## src/rtl/ama_riscv_fetch_if.sv

```systemverilog
// Shared fetch types and the instruction-memory request/response bundle
// between the fetch frontend (master) and the instruction memory (slave).
package ama_riscv_fetch_pkg;
   typedef enum logic {
      PC_SEL_INC4 = 1'b0,
      PC_SEL_ALU  = 1'b1
   } pc_sel_t;
endpackage

interface ama_riscv_fetch_if;
   logic        imem_req_valid;
   logic        imem_req_ready;
   logic [31:0] imem_req_addr;
   logic        imem_rsp_valid;
   logic [31:0] imem_rsp_data;

   modport master (
      output imem_req_valid,
      output imem_req_addr,
      input  imem_req_ready,
      input  imem_rsp_valid,
      input  imem_rsp_data
   );

   modport slave (
      input  imem_req_valid,
      input  imem_req_addr,
      output imem_req_ready,
      output imem_rsp_valid,
      output imem_rsp_data
   );
endinterface

```

## src/rtl/ama_riscv_fetch.sv

```systemverilog
// Instruction fetch frontend: single outstanding imem request, one-entry
// instruction buffer towards decode, and kill of responses from stale addresses.
module ama_riscv_fetch
   import ama_riscv_fetch_pkg::*;
#(
   parameter logic [31:0] RESET_VECTOR = 32'h4000_0000,
   parameter logic [31:0] NOP_INST     = 32'h0000_0013
) (
   input  logic                     clk,
   input  logic                     rst,
   input  pc_sel_t                  pc_sel,
   input  logic                     pc_we,
   input  logic [31:0]              alu_out,
   ama_riscv_fetch_if.master        imem,
   output logic [31:0]              inst_dec,
   output logic                     inst_valid,
   output logic [31:0]              pc_dec
);

   typedef enum logic [1:0] {
      BOOT = 2'd0,
      REQ  = 2'd1,
      WAIT = 2'd2
   } state_t;

   state_t      state_reg, state_next;
   logic [31:0] pc_nxt_reg, pc_nxt_next;
   logic [31:0] acc_addr_reg, acc_addr_next;
   logic        kill_reg, kill_next;
   logic [31:0] inst_dec_reg, inst_dec_next;
   logic        inst_valid_reg, inst_valid_next;
   logic [31:0] pc_dec_reg, pc_dec_next;

   logic consume;
   logic redirect;
   logic req_valid;
   logic accept;
   logic rsp_wait;
   logic load;

   assign consume   = inst_valid_reg & pc_we;
   assign redirect  = consume & (pc_sel == PC_SEL_ALU);
   // Only request when the buffer will be free by the time the response lands.
   assign req_valid = (state_reg == REQ) & (~inst_valid_reg | consume);
   assign accept    = req_valid & imem.imem_req_ready;
   assign rsp_wait  = (state_reg == WAIT) & imem.imem_rsp_valid;
   assign load      = rsp_wait & ~kill_reg & ~redirect;

   assign imem.imem_req_valid = req_valid;
   assign imem.imem_req_addr  = pc_nxt_reg;

   assign inst_dec   = inst_dec_reg;
   assign inst_valid = inst_valid_reg;
   assign pc_dec     = pc_dec_reg;

   always_comb begin
      state_next = state_reg;
      unique case (state_reg)
         BOOT:    state_next = REQ;
         REQ:     if (accept) state_next = WAIT;
         WAIT:    if (imem.imem_rsp_valid) state_next = REQ;
         default: state_next = BOOT;
      endcase
   end

   always_comb begin
      pc_nxt_next   = pc_nxt_reg;
      acc_addr_next = acc_addr_reg;
      kill_next     = kill_reg;
      if (accept) begin
         acc_addr_next = pc_nxt_reg;
      end
      if (redirect) begin
         pc_nxt_next = {alu_out[31:2], 2'b00};
         // A response in this same cycle retires the old request, so only a
         // still-pending or freshly accepted request needs to be killed.
         kill_next   = ((state_reg == WAIT) & ~imem.imem_rsp_valid) | accept;
      end else begin
         if (accept) begin
            pc_nxt_next = pc_nxt_reg + 32'd4;
         end
         if (rsp_wait) begin
            kill_next = 1'b0;
         end
      end
   end

   always_comb begin
      inst_dec_next   = inst_dec_reg;
      inst_valid_next = inst_valid_reg;
      pc_dec_next     = pc_dec_reg;
      if (redirect) begin
         inst_dec_next   = NOP_INST;
         inst_valid_next = 1'b0;
      end else if (load) begin
         inst_dec_next   = imem.imem_rsp_data;
         inst_valid_next = 1'b1;
         pc_dec_next     = acc_addr_reg;
      end else if (consume) begin
         inst_dec_next   = NOP_INST;
         inst_valid_next = 1'b0;
      end
   end

   always_ff @(posedge clk or negedge rst) begin
      if (!rst) begin
         state_reg      <= BOOT;
         pc_nxt_reg     <= RESET_VECTOR;
         acc_addr_reg   <= RESET_VECTOR;
         kill_reg       <= 1'b0;
         inst_dec_reg   <= NOP_INST;
         inst_valid_reg <= 1'b0;
         pc_dec_reg     <= RESET_VECTOR;
      end else begin
         state_reg      <= state_next;
         pc_nxt_reg     <= pc_nxt_next;
         acc_addr_reg   <= acc_addr_next;
         kill_reg       <= kill_next;
         inst_dec_reg   <= inst_dec_next;
         inst_valid_reg <= inst_valid_next;
         pc_dec_reg     <= pc_dec_next;
      end
   end

endmodule

```

## src/flat_wrapper.sv

```systemverilog
// flat-port wrapper written by rule: the top's interface ports become plain ports
module ama_riscv_fetch_flat import ama_riscv_fetch_pkg::*;
#(
   parameter logic [31:0] RESET_VECTOR = 32'h4000_0000,
   parameter logic [31:0] NOP_INST     = 32'h0000_0013
)
  (clk, rst, pc_sel, pc_we, alu_out, inst_dec, inst_valid, pc_dec, imem_imem_req_valid, imem_imem_req_addr, imem_imem_req_ready, imem_imem_rsp_valid, imem_imem_rsp_data);
  ama_riscv_fetch_if imem_i ();
  input  logic clk;
  input  logic rst;
  input  pc_sel_t pc_sel;
  input  logic pc_we;
  input  logic [31:0] alu_out;
  output logic [31:0] inst_dec;
  output logic inst_valid;
  output logic [31:0] pc_dec;
  output wire logic [$bits(imem_i.imem_req_valid)-1:0] imem_imem_req_valid;
  output wire logic [$bits(imem_i.imem_req_addr)-1:0] imem_imem_req_addr;
  input wire logic [$bits(imem_i.imem_req_ready)-1:0] imem_imem_req_ready;
  input wire logic [$bits(imem_i.imem_rsp_valid)-1:0] imem_imem_rsp_valid;
  input wire logic [$bits(imem_i.imem_rsp_data)-1:0] imem_imem_rsp_data;
  assign imem_imem_req_valid = imem_i.imem_req_valid;
  assign imem_imem_req_addr = imem_i.imem_req_addr;
  assign imem_i.imem_req_ready = imem_imem_req_ready;
  assign imem_i.imem_rsp_valid = imem_imem_rsp_valid;
  assign imem_i.imem_rsp_data = imem_imem_rsp_data;
  ama_riscv_fetch #(.RESET_VECTOR(RESET_VECTOR), .NOP_INST(NOP_INST)) u_core (.clk(clk), .rst(rst), .pc_sel(pc_sel), .pc_we(pc_we), .alu_out(alu_out), .imem(imem_i), .inst_dec(inst_dec), .inst_valid(inst_valid), .pc_dec(pc_dec));
endmodule
```

## config.mk

```make
export PLATFORM = ihp-sg13g2
export DESIGN_NAME = ama_riscv_fetch_flat
export DESIGN_NICKNAME = d
export VERILOG_FILES = /design/src/rtl/ama_riscv_fetch_if.sv /design/src/rtl/ama_riscv_fetch.sv /design/src/flat_wrapper.sv
export SDC_FILE = /design/constraint.sdc
export NUM_CORES = 1
export LEC_CHECK = 0
export ABC_AREA = 1
export BUFFER_PORTS_ARGS = -buffer_cell sg13g2_buf_2
export CORE_MARGIN = 22
export CORE_UTILIZATION = 35
export CTS_CLUSTER_DIAMETER = 60
export DETAILED_ROUTE_END_ITERATION = 10
export SETUP_SLACK_MARGIN = 0.2
export SYNTH_ARGS = -nofsm -noshare
export SYNTH_HDL_FRONTEND = slang
export SYNTH_SLANG_ARGS = --single-unit
```

## constraint.sdc

```tcl
create_clock -name clk -period 2.81 [get_ports clk]
set_input_delay 0.7025 -clock clk [delete_from_list [all_inputs] [get_ports clk]]
set_output_delay 0.7025 -clock clk [all_outputs]
set_load 0.005 [all_outputs]
```

**Word level (Yosys, flattened, before mapping)**

Index checks and enable logic that the tools add are counted.

- Add/sub/neg operators: 1
- Multiplexer cells: 13
- Bitwise operators: 14
- Equality and inequality tests: 4
- Reduce and logical (&&, ||, !) cells: 6

Operators with widths:

| operator | count |
|---|---|
| $mux W32 | 5 |
| $add A32 B3 Y32 const B | 1 |
| $and A1 B1 Y1 | 8 |
| $pmux W2 S3 | 1 |
| $mux W1 | 5 |
| $mux W2 | 2 |
| $not A1 Y1 | 4 |
| $reduce_and A2 Y1 | 2 |
| $reduce_bool A2 Y1 | 2 |
| $reduce_bool A3 Y1 | 1 |
| $eq A2 B1 Y1 const B | 1 |
| $eq A2 B2 Y1 const B | 1 |
| $logic_not A2 Y1 | 1 |
| $ne A2 B1 Y1 const B | 1 |
| $ne A2 B2 Y1 const B | 1 |
| $or A1 B1 Y1 | 2 |

- Output and inout bits: 98
- Input port bits: 70
- Logic and storage cells: 45
- Register bits after elaboration: 132

**Longest topological paths before layout**

Gate-level depths: netlist of the first run.

- Depth in word-level cells: 6
- Depth in mapped cells: 14
- Gate-level depth less buffers: 14

**Least setup slack after synthesis of the first run**

No wires, ideal clock.

- Path kind: register to register
- Start: register u_core.pc_nxt_reg[3], in the netlist u_core.imem.imem_req_addr[3]
- End: register u_core.pc_nxt_reg[29], in the netlist u_core.imem.imem_req_addr[29]
- Arrival: 2.332 ns
- Path slack: 0.351 ns
- Path buffers: 0
- Stages on the path, launching flop included: 15
- Clock period less this slack: 2.459 ns
- Path through: dfrbpq_1 -> nand3_1 -> nor3_2 -> nand4_1 -> nor3_2 -> nand4_1 -> nor3_2 -> nand4_1 -> nor3_2 -> nand4_1 -> nor3_2 -> inv_1 -> nor2_1 -> nor2_1 -> o21ai_1

- Cells in the longest elaborated chain, start to end: 3

Ends and longest elaborated chain:

| element | line | text |
|---|---|---|
| start: declaration | ama_riscv_fetch.sv:27 | `logic [31:0] pc_nxt_reg, pc_nxt_next;` |
| start signal: assignment | ama_riscv_fetch.sv:116 | `pc_nxt_reg <= pc_nxt_next;` |
| $add A32 B3 Y32 | ama_riscv_fetch.sv:80 | `pc_nxt_next = pc_nxt_reg + 32'd4;` |
| $mux W32 | ama_riscv_fetch.sv:79 | `if (accept) begin` |
| $mux W32 | ama_riscv_fetch.sv:73 | `if (redirect) begin` |

Every way passes these cells. The select of a mux whose other input is x is not followed.
A chain may end at the register's enable or synchronous reset.

**Final worst setup path of the first run**

Same ends and word-level chain as after synthesis.

==> results of run 1 <==
-- layer usage --
layer	up-vias	global-route usage	routed length, um
Metal3	39	0.113	10600
Metal5	-	0	46
Metal2	2007	0.157	11200
Metal4	8	0	100
Metal1	2357	-	-
-- worst max-delay path by stage --
stage	start	to	slack, ns	cells past startpoint
2_1_floorplan	u_core.imem.imem_req_addr[3]	u_core.imem.imem_req_addr[29]	0.35	14
3_3_place_gp	u_core.imem.imem_req_addr[3]	u_core.imem.imem_req_addr[29]	0.11	14
3_5_place_dp	u_core.imem.imem_req_addr[3]	u_core.imem.imem_req_addr[29]	0.05	14
4_1_cts	u_core.imem.imem_req_addr[3]	u_core.imem.imem_req_addr[31]	0.28	15
5_1_grt	u_core.imem.imem_req_addr[3]	u_core.imem.imem_req_addr[29]	0.18	17
6_report	u_core.imem.imem_req_addr[3]	u_core.imem.imem_req_addr[29]	0.38	17
-- what timing repair did --
action | 4_1_cts | 5_1_grt
setup endpoints to repair | 6 | 7
pin swaps | 3 | 3
hold buffers | 0 | 0
setup buffers | 3 | 4
-- cell type report --
| cell class | instances | area, um2 | area share |
|---|---|---|---|
| Sequential cell | 126 | 6170 | 0.472 |
| Multi-Input combinational cell | 309 | 3050 | 0.233 |
| Timing Repair Buffer | 223 | 1940 | 0.148 |
| Clock buffer | 49 | 1500 | 0.115 |
| Inverter | 70 | 381 | 0.0291 |
| Tie cell | 4 | 29.0 | 0.00222 |
| Clock inverter | 2 | 10.9 | 0.000832 |
-- cell usage after synthesis (6+ instances only) --
library cell	number	share of area
mux2_1	33	0.061
nand2b_1	6	0.0055
nand2_1	97	0.072
xnor2_1	10	0.015
nand3_1	21	0.019
inv_1	70	0.039
a21oi_1	7	0.0065
nor2_1	14	0.010
buf_1	28	0.021
dfrbpq_1	126	0.63
a22oi_1	24	0.027
o21ai_1	83	0.077
-- power groups by stage --
stage                     clock (mW)  combinational, mW  sequential [mW]
after floorplan                    0              0.728             3.70
after global placement             0               1.44             3.75
after detailed placement           0               1.44             3.75
after CTS                       2.38               1.45             3.74
after global routing            2.48               1.62             3.80
final                           2.35               1.43             3.74
-- stage by stage --
step	area [um2]	util
final	13100	0.471
after global routing	13100	0.471
after CTS	13100	0.470
after detailed placement	11500	0.414
after global placement	11500	0.414
after floorplan	9840	-
-- logic make-up after synthesis --
family | after synthesis
other | 1
muxes | 33
DFF | 126
buffers and inverters | 98
and+or+nand+nor | 151
AOI/OAI and AO/OA | 114
xor gates and xnor gates | 11
-- worst min-delay path, cell delays in order, from the launching register on --
cell and delay, ns:
dfrbpq_1 0.17, nand2_1 0.04, o21ai_1 0.04
==> metrics.yaml, run 1 <==
status: "finished with violations"
violations: "max-fanout violations"
p_seq_frac: 0.498
setup_ws_ns: 0.384
dr.pass1.iters: 4
syn_avg_cell_area_um2: 18.4
synth-seq-area-share: 0.629
rr_worst_depth: 17
worst_pin_slew_ns: 0.346
yosys-mux-area-fraction: 0.0610
initialDrtViolationCount: 160
r2r_start: "u_core.imem.imem_req_addr[3]"
path_buf_inv: 4
synth_simple_gate_area_frac: 0.124
grt_max_degree: 17
combPwrFrac: 0.190
cpPeakStageDelay_ns: 0.24
relSlewSlack: 0.862
hold_end: "u_core.inst_dec[15]"
slowest_stage: "dfrbpq_1"
track_usage: 0.0664
end_kind: "flip-flop"
overflow: 0
fin_crit_sh: 0.863
place_congestion: 0.565
syn2layout_area_growth_pct: 33.4
finalNonFillerCells: 783
synth_comb_area_leader: "simple AND/OR/NAND/NOR gates"
synth-compound-area-share: 0.110
route.vias.total: 4411
synthXorXnorAreaFrac: 0.0163
setup_viol: 0
finalSetupTns_ns: 0
n_tap_cell: 0
worstPathMaxFanout: 8
crit_family: "simple AND/OR/NAND/NOR gates"
io_buffers: 161
critical_path_class: "flip-flop to flip-flop"
ios: 168
via_per_inst: 5.63
synthFlopType: "dfrbpq_1"
start_util: 0.353
insertion_delay_ns: 0.37
antenna_found_initial: 0
cts_sinks: 126
p_sw_mw: 1.70
rr_endpoint: "u_core.imem.imem_req_addr[29]"
period_minus_slack_ns: 2.43
cts_made_buffers: 49
fin_nets: 853
drv_fanout: 1
hold_start: "u_core.inst_dec[15]"
drive_above_1_share: 0.285
fin_skew_ns: 0.00429
clkSlewWorstSetupHoldPaths_ns: 0.02
worstPathArrival_ns: 2.67
fillerInstances: 1609
drv_slew: 0
crit_chain: "nand3_1 -> nor3_2 -> nand4_1 -> buf_2 -> nor3_2 -> nand4_1 -> nor3_2 -> nand4_1 -> nor3_2 -> nand4_1 -> buf_2 -> nor3_2 -> buf_8 -> inv_1 -> nor2_1 -> nor2_1 -> o21ai_1"
p_sw_frac: 0.227
fmax_mhz: 412
power_frac_clock: 0.312
synth_cells: 534
final_common_cell: "buf_2"
ys_warn_count: 1
dp_hpwl_mm: 16.8
start_kind: "flip-flop"
cap_viol_max_count: 0
power.total_mw: 7.51
hp-class: "flip-flop to flip-flop"
place_inst: 725
yosysUniqueCellTypes: 17
largest_register_ffs: 32
wl_mm: 21.9
tritoncts: "done"
cp_common_cell: "nor3_2"
whs_ns: 0.286
cts.path.max_buffers: 3
post_cts_resized: 0
htreeDepth: 5
post-place-ws_ns: 0.0510
powerDensity_nw_per_um2: 574
row_count: 44
grt_pass1_wl_mm: 33.4
postRouteAntennaNets: 0
grt_pass1_vias: 4755
syn_area_um2: 9810
die_x_um: 211
final_cell_mix: "buf_2 (168), dfrbpq_1 (126), nand2_1 (97), o21ai_1 (83), inv_1 (72)"
leakagePower_nw: 1010
drt-wirelength-per-cell_um: 27.9
p_int_mw: 5.81
core-area_um2: 27800
die_h_um: 211
rsz0062_at_grt: "false"
ir_drop_mv: 7.30
drc_errors: 0
ys_seq_elements: 126
cts-root-buf: "buf_8"
hold_viol: 0
die_area_um2: 44700
diodes: 0
cp.required_ns: 3.05
whs_path_depth: 2
reg2reg_slack_ns: 0.38
Note: power is estimated with default switching activity, not from simulation.
==> inputs of run 2 (changes only) <==
--- a/config.mk
+++ b/config.mk
@@ -11,6 +11,7 @@
 export CORE_UTILIZATION = 35
 export CTS_CLUSTER_DIAMETER = 60
 export DETAILED_ROUTE_END_ITERATION = 10
+export PLACE_DENSITY_LB_ADDON = 0.25
 export SETUP_SLACK_MARGIN = 0.2
 export SYNTH_ARGS = -nofsm -noshare
 export SYNTH_HDL_FRONTEND = slang
==> metrics.yaml, run 2 (synthesis results as in run 1) <==
worst_pin_slew_ns: 0.322  # -0.0243 ns
hold_viol: 0  # unchanged
period_minus_slack_ns: 2.44  # +0.0167 ns
leakagePower_nw: 1010  # -0.41%
place_area_um2: 11500  # about the same
dp_hpwl_mm: 17.2  # +2.3%
whs_ns: 0.286  # +0.000627 ns
dr_wl_metal4_um: 300  # +200%
initialDrtViolationCount: 221  # +38%
clkSlewWorstSetupHoldPaths_ns: 0.03  # about the same
design_area_um2: 13200  # +0.82%
setup_ws_ns: 0.367  # -0.0167 ns
htreeDepth: 5  # unchanged
status: "finished with violations"
ios: 168  # unchanged
insertion_delay_ns: 0.37  # about the same
worstPathMaxFanout: 8  # unchanged
die_area_um2: 44700  # unchanged
final_cell_mix: "buf_2 (168), dfrbpq_1 (123), nand2_1 (97), o21ai_1 (83), inv_1 (72)"
io_buffers: 161  # unchanged
wl_metal2_mm: 10.8  # -3.2%
violations: "max-fanout violations"
cts.path.max_buffers: 3  # unchanged
powerDensity_nw_per_um2: 572  # -0.31%
post-place-ws_ns: 0.0749  # +0.0239 ns
via_per_inst: 5.63  # about the same
rr_endpoint: "u_core.imem.imem_req_addr[31]"
slowest_stage: "nand4_1"
grt_max_degree: 17  # unchanged
drt-wirelength-per-cell_um: 28.1  # +0.41%
cap_viol_max_count: 0  # unchanged
path_buf_inv: 3  # -1
largest_register_ffs: 32  # unchanged
overflow: 0  # unchanged
drv_fanout: 1  # unchanged
relSlewSlack: 0.872  # +0.00968
diodes: 0  # unchanged
reg2reg_slack_ns: 0.37  # -0.02 ns
drc_errors: 0  # unchanged
crit_chain: "nand3_1 -> nor3_2 -> nand4_1 -> buf_2 -> nor3_2 -> nand4_1 -> nor3_2 -> nand4_1 -> nor3_2 -> nand4_1 -> buf_2 -> nor3_2 -> buf_8 -> nand3_1 -> nand2_1 -> nand3_1 -> nand2_1"
row_count: 44  # unchanged
dr.pass1.iters: 4  # unchanged
setup_viol: 0  # unchanged
place_congestion: 0.606  # +7.2%
n_tap_cell: 0  # unchanged
die_h_um: 211  # unchanged
hold_end: "u_core.acc_addr_reg[4]"
worstPathArrival_ns: 2.69  # +0.02 ns
wl_mm: 22.4  # +2.2%
grt_pass1_vias: 4765  # +0.21%
critical_path_class: "flip-flop to flip-flop"
drive_above_1_share: 0.284  # -0.00124
rsz0062_at_grt: "true"
crit_family: "simple AND/OR/NAND/NOR gates"
cp_common_cell: "nor3_2"
hp-class: "flip-flop to flip-flop"
whs_path_depth: 2  # unchanged
start_util: 0.353  # unchanged
fin_crit_sh: 0.869  # +0.00595
power.total_mw: 7.55  # +0.50%
cts_made_buffers: 49  # unchanged
drv_slew: 0  # unchanged
postCtsHoldBufs: 0  # unchanged
finalSetupTns_ns: 0  # unchanged
final_common_cell: "buf_2"
cpPeakStageDelay_ns: 0.21  # -0.03 ns
die_x_um: 211  # unchanged
grt_pass1_wl_mm: 33.1  # -0.95%
fin_nets: 867  # +1.6%
antenna_found_initial: 0  # unchanged
cts-root-buf: "buf_8"
tritoncts: "done"
start_kind: "flip-flop"
core-area_um2: 27800  # unchanged
cp.required_ns: 3.06  # about the same
routed-wl-metal3_mm: 11.3  # +6.5%
ir_drop_mv: 6.21  # -15%
end_kind: "flip-flop"
cts_sinks: 126  # unchanged
fmax_mhz: 409  # -0.68%
hold_start: "u_core.acc_addr_reg[4]"
route.vias.total: 4488  # +1.7%
rr_worst_depth: 17  # unchanged
syn2layout_area_growth_pct: 34.4
r2r_start: "u_core.imem.imem_req_addr[4]"
fin_skew_ns: 0.00547  # +0.00118 ns
postRouteAntennaNets: 0  # unchanged
track_usage: 0.0660  # -0.000414
-- run 2: how the worst max path moves through the flow --
stage                                       from                            end  slack, ns  cells after the start
floorplan           u_core.imem.imem_req_addr[3]  u_core.imem.imem_req_addr[29]       0.35                     14
global placement    u_core.imem.imem_req_addr[3]  u_core.imem.imem_req_addr[29]       0.20                     14
detailed placement  u_core.imem.imem_req_addr[3]  u_core.imem.imem_req_addr[29]       0.07                     14
CTS                 u_core.imem.imem_req_addr[3]  u_core.imem.imem_req_addr[31]       0.23                     16
global route        u_core.imem.imem_req_addr[4]  u_core.imem.imem_req_addr[31]       0.16                     17
finish              u_core.imem.imem_req_addr[4]  u_core.imem.imem_req_addr[31]       0.37                     17
-- run 2: per-layer routing --
| metal | share of wire | up-vias | global-route usage |
|---|---|---|---|
| Metal1 | - | 2386 | - |
| Metal2 | 0.48 | 2047 | 0.150 |
| Metal3 | 0.50 | 55 | 0.117 |
| Metal4 | 0.013 | 0 | 0 |
| Metal5 | 0 | - | 0 |
-- run 2: tightest hold or removal path, delay by kind of cell, from the launching register on --
kind            cells  cell delay, ns
flops               1            0.17
simple gates        1            0.04
compound gates      1            0.04
-- run 2: power by group --
part | switching [mW] | internal (mW) | total (mW)
combinational | 0.766 | 0.688 | 1.45
clock | 0.667 | 1.69 | 2.35
sequential | 0.290 | 3.45 | 3.74
total | 1.72 | 5.82 | 7.55
-- run 2: through the flow --
stage                     utilization  cells
after floorplan                     -    537
after global placement          0.414    726
after detailed placement        0.414    726
after CTS                       0.470    780
after global routing            0.475    797
final                           0.475    797
-- run 2: cell type report --
class,instances,area [um2]
Inverter,70,381
Timing Repair Buffer,237,2040
Fill cell,1599,14600
Tie cell,4,29.0
Clock buffer,49,1500
Multi-Input combinational cell,309,3050
Sequential cell,126,6180
Clock inverter,2,10.9
-- run 2: repair_timing --
item,4_1_cts,5_1_grt
pin swaps,2,10
resized for setup,0,3
endpoints found under the setup margin,6,8
setup buffers,3,17
==> inputs of run 3 (changes only) <==
--- a/config.mk
+++ b/config.mk
@@ -12,6 +12,7 @@
 export CTS_CLUSTER_DIAMETER = 60
 export DETAILED_ROUTE_END_ITERATION = 10
 export PLACE_DENSITY_LB_ADDON = 0.25
+export RECOVER_POWER = 100
 export SETUP_SLACK_MARGIN = 0.2
 export SYNTH_ARGS = -nofsm -noshare
 export SYNTH_HDL_FRONTEND = slang
==> metrics.yaml, run 3 (synthesis results as in run 1) <==
status: "finished with violations"
violations: "max-fanout violations"
antenna_found_initial: 0  # unchanged
leakagePower_nw: 1010  # -0.18%
fin_skew_ns: 0.00609  # +0.000615 ns
die_area_um2: 44700  # unchanged
overflow: 0  # unchanged
clkSlewWorstSetupHoldPaths_ns: 0.02  # about the same
drt-wirelength-per-cell_um: 27.9  # -0.52%
die_x_um: 211  # unchanged
final_util: 0.468  # -0.00673
start_kind: "flip-flop"
hold_end: "u_core.acc_addr_reg[29]"
r2r_start: "u_core.imem.imem_req_addr[3]"
drv_slew: 0  # unchanged
dp_hpwl_mm: 17.2  # unchanged
combPwrFrac: 0.182  # -0.011
diodes: 0  # unchanged
die_h_um: 211  # unchanged
final_common_cell: "buf_1"
postRouteAntennaNets: 0  # unchanged
p_int_mw: 5.72  # -1.7%
dr.pass1.iters: 4  # unchanged
wl_metal2_mm: 10.8  # about the same
htreeDepth: 5  # unchanged
cp.required_ns: 3.06  # about the same
start_util: 0.353  # unchanged
relSlewSlack: 0.872  # about the same
hold_start: "u_core.acc_addr_reg[29]"
period_minus_slack_ns: 2.48  # +0.0368 ns
via_per_inst: 5.64  # +0.11%
place_congestion: 0.606  # unchanged
dr_wl_metal4_um: 234  # -22%
grt_pass1_wl_mm: 33.1  # unchanged
ios: 168  # unchanged
p_seq_frac: 0.502  # +0.007
setup_viol: 0  # unchanged
insertion_delay_ns: 0.37  # about the same
io_buffers: 161  # unchanged
cts-root-buf: "buf_8"
drv_fanout: 1  # unchanged
cap_viol_max_count: 0  # unchanged
core-area_um2: 27800  # unchanged
n_tap_cell: 0  # unchanged
worstPathArrival_ns: 2.73  # +0.04 ns
highest_layer: "Metal4"
p_sw_frac: 0.230  # +0.00178
tritoncts: "done"
drc_errors: 0  # unchanged
postCtsHoldBufs: 0  # unchanged
worst_pin_slew_ns: 0.321  # -0.000536 ns
track_usage: 0.0660  # unchanged
fin_crit_sh: 0.883  # +0.0131
rr_endpoint: "u_core.imem.imem_req_addr[31]"
worstPathMaxFanout: 8  # unchanged
cts_sinks: 126  # unchanged
finalSetupTns_ns: 0  # unchanged
fin_nets: 867  # unchanged
row_count: 44  # unchanged
reg2reg_slack_ns: 0.33  # -0.04 ns
rr_worst_depth: 17  # unchanged
rsz0062_at_grt: "true"
route.vias.total: 4493  # +0.11%
hold_viol: 0  # unchanged
final_cell_mix: "buf_1 (169), dfrbpq_1 (125), nand2_1 (97), o21ai_1 (83), inv_1 (72)"
hp-class: "flip-flop to flip-flop"
initialDrtViolationCount: 176  # -20%
syn2layout_area_growth_pct: 32.5
p_sw_mw: 1.71  # -0.75%
wl_mm: 22.2  # -0.52%
drive_above_1_share: 0.154  # -0.129
ir_drop_mv: 5.84  # -5.9%
cts.path.max_buffers: 3  # unchanged
critical_path_class: "flip-flop to flip-flop"
cts_made_buffers: 49  # unchanged
largest_register_ffs: 32  # unchanged
power_frac_clock: 0.317  # +0.005
grt_pass1_vias: 4765  # unchanged
grt_max_degree: 17  # unchanged
whs_path_depth: 2  # unchanged
powerDensity_nw_per_um2: 571  # -0.10%
end_kind: "flip-flop"
fmax_mhz: 403  # -1.5%
routed-wl-metal3_mm: 11.2  # -0.48%
==> run 3: layer usage <==
metal | GRT usage | up-vias
Metal3 | 0.117 | 49
Metal5 | 0 | -
Metal4 | 0 | 0
Metal1 | - | 2386
Metal2 | 0.150 | 2058
==> run 3: stage by stage <==
stage / total power [mW] / cells / instance area [um2] / hold WS [ns] / setup slack [ns]
floorplan: 4.43 / 537 / 9840 / 0.268 / 0.351
global placement: 5.17 / 726 / 11500 / 0.277 / 0.198
detailed placement: 5.20 / 726 / 11500 / 0.281 / 0.0749
CTS: 7.58 / 780 / 13100 / 0.288 / 0.226
global route: 7.80 / 797 / 13000 / 0.298 / 0.106
finish: 7.43 / 797 / 13000 / 0.286 / 0.330
==> run 3: how the worst max path moves through the flow <==
| stage | from | endpoint | slack (ns) | cells after the start |
|---|---|---|---|---|
| after detailed placement | u_core.imem.imem_req_addr[3] | u_core.imem.imem_req_addr[29] | 0.07 | 14 |
| final | u_core.imem.imem_req_addr[3] | u_core.imem.imem_req_addr[31] | 0.33 | 17 |
| after global routing | u_core.imem.imem_req_addr[3] | u_core.imem.imem_req_addr[31] | 0.11 | 17 |
| after CTS | u_core.imem.imem_req_addr[3] | u_core.imem.imem_req_addr[31] | 0.23 | 16 |
| after floorplan | u_core.imem.imem_req_addr[3] | u_core.imem.imem_req_addr[29] | 0.35 | 14 |
| after global placement | u_core.imem.imem_req_addr[3] | u_core.imem.imem_req_addr[29] | 0.20 | 14 |
==> run 3: layout make-up <==
type / count / area (um2)
Clock buffer: 49 / 1500
Clock inverter: 2 / 10.9
Fill cell: 1642 / 14800
Inverter: 70 / 381
Multi-Input combinational cell: 309 / 3050
Sequential cell: 126 / 6170
Tie cell: 4 / 29.0
Timing Repair Buffer: 237 / 1860
==> run 3: repair_timing <==
action,in CTS,in global routing
setup endpoints to repair,6,8
gates resized for setup,0,3
cloned,0,0
setup buffers,3,17
pin swaps,2,10
==> run 3: power by group through the flow <==
stage / Sequential [mW] / Combinational [mW] / Clock (mW)
after detailed placement: 3.76 / 1.44 / 0
after floorplan: 3.70 / 0.728 / 0
after CTS: 3.74 / 1.46 / 2.39
after global placement: 3.74 / 1.43 / 0
after global routing: 3.79 / 1.53 / 2.48
final: 3.73 / 1.35 / 2.35
==> run 3: worst max-delay path, cell delays in order, from the launching register on <==
cell and delay [ns]:
dfrbpq_1 0.22, nand3_1 0.20, nor3_2 0.15, nand4_1 0.11, buf_1 0.11, nor3_2 0.15
nand4_1 0.21, nor3_2 0.20, nand4_1 0.20, nor3_2 0.16, nand4_1 0.13, buf_1 0.11
nor3_2 0.10, buf_8 0.11, nand3_1 0.06, nand2_1 0.06, nand3_1 0.07, nand2_1 0.04
